**config.mk**
```make
export PLATFORM = asap7
export DESIGN_NAME = spec_acc_sequencer_flat
export DESIGN_NICKNAME = d
export VERILOG_FILES = /design/src/rtl/spec_acc_pkg.sv /design/src/rtl/spec_acc_sequencer_if.sv /design/src/rtl/spec_acc_frame_timer.sv /design/src/rtl/spec_acc_sequencer.sv /design/src/flat_wrapper.sv
export SDC_FILE = /design/constraint.sdc
export NUM_CORES = 1
export LEC_CHECK = 0
export BUFFER_PORTS_ARGS = -buffer_cell BUFx2_ASAP7_75t_R
export CAP_MARGIN = 20
export CORE_MARGIN = 2.5
export CORE_UTILIZATION = 25
export CORNER = BC
export CTS_BUF_LIST = BUFx2_ASAP7_75t_R
export DETAILED_ROUTE_END_ITERATION = 10
export PLACE_DENSITY = 0.39
export SLEW_MARGIN = 20
export SYNTH_ARGS = -nofsm -noshare
export SYNTH_HDL_FRONTEND = slang
export SYNTH_SLANG_ARGS = --single-unit
```
**constraint.sdc**
```tcl
# times in ps, capacitances in fF
create_clock -name clk -period 500 [get_ports clk]
set_input_delay 0 -clock clk [delete_from_list [all_inputs] [get_ports clk]]
set_output_delay 0 -clock clk [all_outputs]
set_load 1 [all_outputs]
```
**src/rtl/spec_acc_pkg.sv**
```systemverilog
// Shared types and default widths for the spectrum-accumulation sequencer.
// SPEC_ACC_GAP_EN adds the GAP state used for idle cycles between frames.
package spec_acc_pkg;

  localparam int CNT_W_DEF = 16;
  localparam int LEN_W_DEF = 24;

  typedef enum logic [2:0] {
    ST_IDLE  = 3'd0,
    ST_ARM   = 3'd1,
    ST_ACCUM = 3'd2,
`ifdef SPEC_ACC_GAP_EN
    ST_GAP   = 3'd3,
`endif
    ST_HOLD  = 3'd4
  } state_e;

endpackage

```
**src/rtl/spec_acc_sequencer_if.sv**
```systemverilog
// Control/status bundle between the host register block (master) and the sequencer (slave).
// SPEC_ACC_GAP_EN adds the gap_len configuration field.
interface spec_acc_sequencer_if import spec_acc_pkg::*; #(
  parameter int CNT_W = CNT_W_DEF,
  parameter int LEN_W = LEN_W_DEF
);
  // start/abort are level requests sampled each clock; there is no ready. A start
  // is taken only in IDLE/HOLD with abort low, and its outcome shows one cycle
  // later as busy (accepted) or err_cfg (rejected config).
  logic             start;
  logic             abort;
  logic [LEN_W-1:0] frame_len;
  logic [CNT_W-1:0] num_frames;
`ifdef SPEC_ACC_GAP_EN
  logic [LEN_W-1:0] gap_len;
`endif
  logic             capture_en;
  logic             spec_acc_done;
  logic [CNT_W-1:0] frames_done;
  logic             busy;
  logic             done;
  logic             err_cfg;
  state_e           dbg_state;

  modport master (
`ifdef SPEC_ACC_GAP_EN
    output gap_len,
`endif
    output start, abort, frame_len, num_frames,
    input  capture_en, spec_acc_done, frames_done, busy, done, err_cfg, dbg_state
  );

  modport slave (
`ifdef SPEC_ACC_GAP_EN
    input  gap_len,
`endif
    input  start, abort, frame_len, num_frames,
    output capture_en, spec_acc_done, frames_done, busy, done, err_cfg, dbg_state
  );

endinterface

```
**src/rtl/spec_acc_frame_timer.sv**
```systemverilog
// Loadable down-counter shared by the ACCUM and GAP phases. tc is high while the
// count is zero; tc_next is the value tc takes after the coming edge.
module spec_acc_frame_timer #(
  parameter int LEN_W = 24
) (
  input  logic             clk,
  input  logic             rst,
  input  logic             load,
  input  logic             en,
  input  logic [LEN_W-1:0] load_val,
  output logic             tc,
  output logic             tc_next
);

  logic [LEN_W-1:0] count_q, count_d;
  logic             tc_q, tc_d;

  always_comb begin
    count_d = count_q;
    if (load) begin
      count_d = load_val;
    end else if (en && (count_q != '0)) begin
      count_d = count_q - LEN_W'(1);
    end
    tc_d = (count_d == '0);
  end

  always_ff @(posedge clk or posedge rst) begin
    if (rst) begin
      count_q <= '0;
      tc_q    <= 1'b1;
    end else begin
      count_q <= count_d;
      tc_q    <= tc_d;
    end
  end

  assign tc      = tc_q;
  assign tc_next = tc_d;

endmodule

```
**src/rtl/spec_acc_sequencer.sv**
```systemverilog
// Spectrum-accumulation sequencer: ARM clears the pulse counter, then num_frames
// frames of frame_len cycles run with a done pulse per frame. Optional SPEC_ACC_GAP_EN.
module spec_acc_sequencer import spec_acc_pkg::*; #(
  parameter int CNT_W = CNT_W_DEF,
  parameter int LEN_W = LEN_W_DEF
) (
  input  logic                 clk,
  input  logic                 rst,
  spec_acc_sequencer_if.slave  bus
);

  state_e           state_q, state_d;
  logic [LEN_W-1:0] len_q, len_d;
  logic [CNT_W-1:0] num_q, num_d;
  logic [CNT_W-1:0] frames_done_q, frames_done_d;
  logic             capture_en_q, capture_en_d;
  logic             spec_acc_done_q, spec_acc_done_d;
  logic             busy_q, busy_d;
  logic             done_q, done_d;
  logic             err_cfg_q, err_cfg_d;
`ifdef SPEC_ACC_GAP_EN
  logic [LEN_W-1:0] gap_q, gap_d;
`endif

  logic             tmr_load, tmr_en, tmr_tc, tmr_tc_next;
  logic [LEN_W-1:0] tmr_val;
  logic             cfg_ok;

  spec_acc_frame_timer #(.LEN_W(LEN_W)) u_timer (
    .clk      (clk),
    .rst      (rst),
    .load     (tmr_load),
    .en       (tmr_en),
    .load_val (tmr_val),
    .tc       (tmr_tc),
    .tc_next  (tmr_tc_next)
  );

  assign cfg_ok = (bus.frame_len != '0) && (bus.num_frames != '0);

  // Next-state and configuration logic; the timer is loaded with length-1 so its
  // terminal count lands on the last cycle of the phase.
  always_comb begin
    state_d       = state_q;
    len_d         = len_q;
    num_d         = num_q;
    frames_done_d = frames_done_q;
    done_d        = 1'b0;
    err_cfg_d     = 1'b0;
    tmr_load      = 1'b0;
    tmr_en        = 1'b0;
    tmr_val       = len_q - LEN_W'(1);
`ifdef SPEC_ACC_GAP_EN
    gap_d         = gap_q;
`endif
    case (state_q)
      ST_IDLE, ST_HOLD: begin
        if (bus.abort) begin
          state_d = ST_IDLE;
        end else if (bus.start) begin
          if (cfg_ok) begin
            state_d       = ST_ARM;
            len_d         = bus.frame_len;
            num_d         = bus.num_frames;
            frames_done_d = '0;
`ifdef SPEC_ACC_GAP_EN
            gap_d         = bus.gap_len;
`endif
          end else begin
            err_cfg_d = 1'b1;
          end
        end
      end
      ST_ARM: begin
        if (bus.abort) begin
          state_d = ST_IDLE;
        end else begin
          state_d  = ST_ACCUM;
          tmr_load = 1'b1;
        end
      end
      ST_ACCUM: begin
        if (bus.abort) begin
          state_d = ST_IDLE;
        end else if (tmr_tc) begin
          frames_done_d = frames_done_q + CNT_W'(1);
          if ((frames_done_q + CNT_W'(1)) == num_q) begin
            state_d = ST_HOLD;
            done_d  = 1'b1;
          end else begin
`ifdef SPEC_ACC_GAP_EN
            if (gap_q != '0) begin
              state_d = ST_GAP;
              tmr_val = gap_q - LEN_W'(1);
            end
`endif
            tmr_load = 1'b1;
          end
        end else begin
          tmr_en = 1'b1;
        end
      end
`ifdef SPEC_ACC_GAP_EN
      ST_GAP: begin
        if (bus.abort) begin
          state_d = ST_IDLE;
        end else if (tmr_tc) begin
          state_d  = ST_ACCUM;
          tmr_load = 1'b1;
        end else begin
          tmr_en = 1'b1;
        end
      end
`endif
      default: state_d = ST_IDLE;
    endcase
  end

  // Status outputs are decoded from the next state so they are registered
  // alongside it and line up with the state they describe.
  always_comb begin
    capture_en_d    = (state_d != ST_IDLE) && (state_d != ST_ARM);
    busy_d          = (state_d != ST_IDLE) && (state_d != ST_HOLD);
    spec_acc_done_d = (state_d == ST_ACCUM) && tmr_tc_next;
  end

  always_ff @(posedge clk or posedge rst) begin
    if (rst) begin
      state_q         <= ST_IDLE;
      len_q           <= '0;
      num_q           <= '0;
      frames_done_q   <= '0;
      capture_en_q    <= 1'b0;
      spec_acc_done_q <= 1'b0;
      busy_q          <= 1'b0;
      done_q          <= 1'b0;
      err_cfg_q       <= 1'b0;
`ifdef SPEC_ACC_GAP_EN
      gap_q           <= '0;
`endif
    end else begin
      state_q         <= state_d;
      len_q           <= len_d;
      num_q           <= num_d;
      frames_done_q   <= frames_done_d;
      capture_en_q    <= capture_en_d;
      spec_acc_done_q <= spec_acc_done_d;
      busy_q          <= busy_d;
      done_q          <= done_d;
      err_cfg_q       <= err_cfg_d;
`ifdef SPEC_ACC_GAP_EN
      gap_q           <= gap_d;
`endif
    end
  end

  assign bus.capture_en    = capture_en_q;
  assign bus.spec_acc_done = spec_acc_done_q;
  assign bus.frames_done   = frames_done_q;
  assign bus.busy          = busy_q;
  assign bus.done          = done_q;
  assign bus.err_cfg       = err_cfg_q;
  assign bus.dbg_state     = state_q;

endmodule

```
**src/flat_wrapper.sv**
```systemverilog
// flat-port wrapper written by rule: the top's interface ports become plain ports
module spec_acc_sequencer_flat import spec_acc_pkg::*;
#(
  parameter int CNT_W = CNT_W_DEF,
  parameter int LEN_W = LEN_W_DEF
)
  (clk, rst, bus_start, bus_abort, bus_frame_len, bus_num_frames, bus_capture_en, bus_spec_acc_done, bus_frames_done, bus_busy, bus_done, bus_err_cfg, bus_dbg_state);
  spec_acc_sequencer_if #(.CNT_W(CNT_W), .LEN_W(LEN_W)) bus_i ();
  input  logic clk;
  input  logic rst;
  input wire logic [$bits(bus_i.start)-1:0] bus_start;
  input wire logic [$bits(bus_i.abort)-1:0] bus_abort;
  input wire logic [$bits(bus_i.frame_len)-1:0] bus_frame_len;
  input wire logic [$bits(bus_i.num_frames)-1:0] bus_num_frames;
  output wire logic [$bits(bus_i.capture_en)-1:0] bus_capture_en;
  output wire logic [$bits(bus_i.spec_acc_done)-1:0] bus_spec_acc_done;
  output wire logic [$bits(bus_i.frames_done)-1:0] bus_frames_done;
  output wire logic [$bits(bus_i.busy)-1:0] bus_busy;
  output wire logic [$bits(bus_i.done)-1:0] bus_done;
  output wire logic [$bits(bus_i.err_cfg)-1:0] bus_err_cfg;
  output wire logic [$bits(bus_i.dbg_state)-1:0] bus_dbg_state;
  assign bus_i.start = bus_start;
  assign bus_i.abort = bus_abort;
  assign bus_i.frame_len = bus_frame_len;
  assign bus_i.num_frames = bus_num_frames;
  assign bus_capture_en = bus_i.capture_en;
  assign bus_spec_acc_done = bus_i.spec_acc_done;
  assign bus_frames_done = bus_i.frames_done;
  assign bus_busy = bus_i.busy;
  assign bus_done = bus_i.done;
  assign bus_err_cfg = bus_i.err_cfg;
  assign bus_dbg_state = bus_i.dbg_state;
  spec_acc_sequencer #(.CNT_W(CNT_W), .LEN_W(LEN_W)) u_core (.clk(clk), .rst(rst), .bus(bus_i));
endmodule
```
==> results.txt <==
----------------------------------------------------
[Run status]
  Outcome ... completed

[Setup path]
  Required arrival time at the worst endpoint ... 539 ps
  Slowest cell on crit path ... DFFASRHQNx1_ASAP7_75t_R
  CP most frequent cell ... OR4x1_ASAP7_75t_R
  Worst path max stage delay ... 61 ps
  Worst Path Class, Setup ... register to register
  Path depth of the worst reg2reg path ... 10
  Peak fanout along the critical path ... 19
  Critical path endpoint category ... register
  Critical path, cell by cell ... OR4x1 -> OR4x1 -> OR4x1 -> XNOR2x1 -> OA211x2 -> AND4x1 -> OA21x2 -> OR5x1 -> AOI22x1 -> AND4x2
  Crit path buffers/inverters ... 0
  Top delay family on crit path ... simple AND/OR/NAND/NOR gates
  Setup crit start kind ... register
  Reg-to-Reg End ... u_core.bus.spec_acc_done$_DFF_PP0_
  RR Startpoint ... u_core.bus.frames_done[1]$_DFFE_PP0P_
  Arrival @ worst endpoint ... 467 ps
  Register-to-register setup slack ... 72 ps

[Finish]
  Fraction of layout instances using a drive strength above 1 ... 48.09%
  Sequential cell area in the final layout ... 33.74 sq um
  Total area of multi-input combinational cells ... 44.37 sq um
  Fillers ... 1,576
  Area growth syn-to-layout ... 29.39%
  Most common library cell in the layout ignoring fill and taps ... BUFx2_ASAP7_75t_R
  Post-route cell area ... 106.4 sq um
  Most used cells in the layout excluding fill and tap cells ... 245 x BUFx2_ASAP7_75t_R, 89 x DFFASRHQNx1_ASAP7_75t_R, 89 x TIEHIx1_ASAP7_75t_R
  Final Non-Filler Cells ... 1,022
  Count of antenna diodes in the layout ... 0
  Final-stage net count ... 929

[Clock tree]
  TritonCTS clock tree ... done
  Clock transition at the registers of the reported paths ... 36 ps
  Cell at the root of the clock tree ... BUFx2_ASAP7_75t_R
  Number of levels in the clock H-tree ... 3
  Clock latency at the later pin of the worst-skew pair ... 53 ps
  Clock tree sinks ... 89
  Cells resized by post-CTS repair ... 0
  Maximum number of buffers from clock root to sink ... 2
  TritonCTS Buffers ... 9

[Route]
  DRC violation count after routing ... 0
  Via total after detailed routing ... 6,629
  DRT antenna net count ... 0
  Wire length reported by the detailed router ... 2209 um
  DRT Pass-1 Iters ... 4
  Routed len/inst ... 2.161 um
  Initial drt markers ... 93
  Number of vias per cell after detailed routing ... 6.486

[Power]
  Relative contribution of sequential cells to total power ... 43.5%
  Switching fraction of total power ... 36.09%
  Leakage power of the design ... 56.89 nW
  PwrDens ... 8171 nW/um^2
  Clock power share ... 15.3%
  Switching power ... 0.3139 mW
  Power share of the combinational group ... 41.2%
  Internal power ... 0.5557 mW
  Worst voltage drop across the vdd grid ... 1.481 mV

[Timing]
  Hold Fails Final Rpt ... 0
  RSZ-0062 raised after global routing ... no
  Tcrit/Tclk final ... 85.55%
  Finish-stage setup viols ... 0
  Setup TNS after final layout ... 0 ps
  Rel. slew slack ... 36.39%
  Max-slew violations ... 0
  Final worst clock skew ... 6.494 ps
  Minimum setup slack in the final design ... 72.23 ps
  Maximum clock frequency ... 2.338 GHz
  Post-route minimum period ... 427.8 ps
  Worst-Margin Slew ... 203.5 ps

[Placement]
  Detailed Place HPWL ... 1638 um
  Number of placed instances, taps included ... 838
  Placed inst area ... 93.02 sq um
  Global placer's final weighted congestion ... 0.5255
  Placement-stage worst setup slack ... 81.35 ps
  Port Buf Inserts ... 67

[Synthesis]
  Synthesis-stage register bit count ... 89
  Post-synth top area cell ... DFFASRHQNx1_ASAP7_75t_R
  Leading register cell type out of synthesis ... DFFASRHQNx1_ASAP7_75t_R
  Largest cells by area after synthesis ... DFFASRHQNx1_ASAP7_75t_R 41%, XNOR2x2_ASAP7_75t_R 8.6%, OA21x2_ASAP7_75t_R 6.2%
  Area of the mapped netlist ... 82.26 sq um
  Post-synthesis sequential area ratio ... 41.01%
  Top-area cell type share of the netlist area ... 41.01%
  Post-Synthesis Cells ... 573
  Yosys Warn Count ... 1
  Number of unique standard cell types used by synthesis ... 36
  Mean post-synth cell area ... 0.1436 sq um
  FFs w/ async S/R, synth ... 100.0%

[Die]
  Initial Util ... 25.52%
  Width of the chip ... 23.14 um
  Count of pins on the block boundary ... 68
  Die area ... 535.4 sq um
  Core area ... 322.4 sq um
  Number of placement rows ... 66
  Die span in y ... 23.14 um

[Global route]
  Maximum number of pins on one net before global-route repair ... 66
  First-pass GRT wire length ... 3397 um
  Number of global-route vias before repair ... 6,166
  Total global-route track usage ... 4.989%
  GRT Residual Overflow ... 0

[Worst hold path]
  Worst Hold Path Cells ... 7
  Hold Path Origin ... bus_abort
  Min-Delay Path Class ... input port to register
  Worst Hold End ... u_core.bus.dbg_state[1]$_DFF_PP0_

[Run]
  Max-capacitance violation count ... 0

----------------------------------------------------
-- routing by layer --
| layer | track usage [%] | share of wire, % | routed length (um) | up-vias |
|---|---|---|---|---|
| M1 | - | - | - | 2524 |
| M2 | 11.61 | 43 | 959 | 3806 |
| M3 | 9.361 | 45 | 1005 | 246 |
| M4 | 1.706 | 6.9 | 152 | 53 |
| M5 | 1.674 | 4.2 | 92 | 0 |
| M6 | 0 | 0 | 0 | 0 |
| M7 | 0 | 0 | 0 | - |
-- sequential cells by signal (all words and copies together) (netlist names) --
name / cells
u_core.len_q: 24
u_core.u_timer.count_q: 24
u_core.bus.frames_done: 16
u_core.num_q: 16
u_core.bus.dbg_state: 3
u_core.bus.busy: 1
u_core.bus.capture_en: 1
u_core.bus.done: 1
u_core.bus.err_cfg: 1
u_core.bus.spec_acc_done: 1
u_core.u_timer.tc: 1
-- power by group through the flow --
stage / clock network, mW / registers (mW) / logic, mW
final: 0.133 / 0.379 / 0.358
after global routing: 0.145 / 0.385 / 0.375
after CTS: 0.137 / 0.380 / 0.359
after detailed placement: 0 / 0.387 / 0.316
after global placement: 0 / 0.386 / 0.316
after floorplan: 0 / 0.370 / 0.283
-- Yosys cell counts (17+ instances only) --
cell,instances
OA21x2_ASAP7_75t_R,50
DFFASRHQNx1_ASAP7_75t_R,89
AND4x1_ASAP7_75t_R,18
AND2x2_ASAP7_75t_R,32
NAND2x1_ASAP7_75t_R,56
AO21x1_ASAP7_75t_R,43
XNOR2x2_ASAP7_75t_R,44
AND3x1_ASAP7_75t_R,27
INVx1_ASAP7_75t_R,44
OR2x2_ASAP7_75t_R,18
OR4x1_ASAP7_75t_R,17
BUFx2_ASAP7_75t_R,21
-- worst max-delay path by stage --
stage / startpoint / end / slack (ps) / cells past startpoint
floorplan: u_core.bus.frames_done[1]$_DFFE_PP0P_ / u_core.bus.spec_acc_done$_DFF_PP0_ / 143 / 12
global placement: u_core.bus.frames_done[1]$_DFFE_PP0P_ / u_core.bus.spec_acc_done$_DFF_PP0_ / 87 / 10
detailed placement: u_core.bus.frames_done[1]$_DFFE_PP0P_ / u_core.bus.spec_acc_done$_DFF_PP0_ / 81 / 10
CTS: u_core.bus.frames_done[1]$_DFFE_PP0P_ / u_core.bus.spec_acc_done$_DFF_PP0_ / 73 / 10
global route: u_core.bus.frames_done[1]$_DFFE_PP0P_ / u_core.bus.spec_acc_done$_DFF_PP0_ / 58 / 10
finish: u_core.bus.frames_done[1]$_DFFE_PP0P_ / u_core.bus.spec_acc_done$_DFF_PP0_ / 72 / 10
-- worst reg2reg max path: cells and delay by family (launching register included) --
family	cells	stage delay, ps
compound gates	3	89
simple gates	6	246
xor+xnor	1	18
flops	1	61
-- timing repair --
item	in CTS	in global routing
hold endpoints to repair	70	4
endpoints found under the setup margin	0	0
hold buffers	164	4
setup buffers	0	0
-- logic make-up (layout without fill, tap and decap cells) --
group | count (synthesis) | count (layout) | synth area share, %
AOI/OAI and AO/OA | 136 | 136 | 17.33
buffers and inverters | 70 | 299 | 5.016
DFF | 89 | 89 | 41.01
other | 1 | 89 | 0.05317
xor gates and xnor gates | 58 | 58 | 11.33
and+or+nand+nor | 219 | 219 | 25.26
-- per-stage QoR --
stage	hold WS [ps]	total power [mW]	utilization, %
2_1_floorplan	-0.5450	0.6529	-
3_3_place_gp	15.68	0.7022	28.86
3_5_place_dp	16.04	0.7021	28.86
4_1_cts	1.236	0.8755	32.93
5_1_grt	0.4398	0.9053	33.02
6_report	5.475	0.8696	33.02
-- final cells by class --
cell class,instances,area share (%)
Multi-Input combinational cell,413,41.68
Tie cell,89,3.658
Timing Repair Buffer,239,16.42
Clock inverter,6,0.4110
Tap cell,132,3.616
Clock buffer,10,0.6849
Sequential cell,89,31.70
Inverter,44,1.822
No activity file was read; power rests on OpenSTA's default activity.
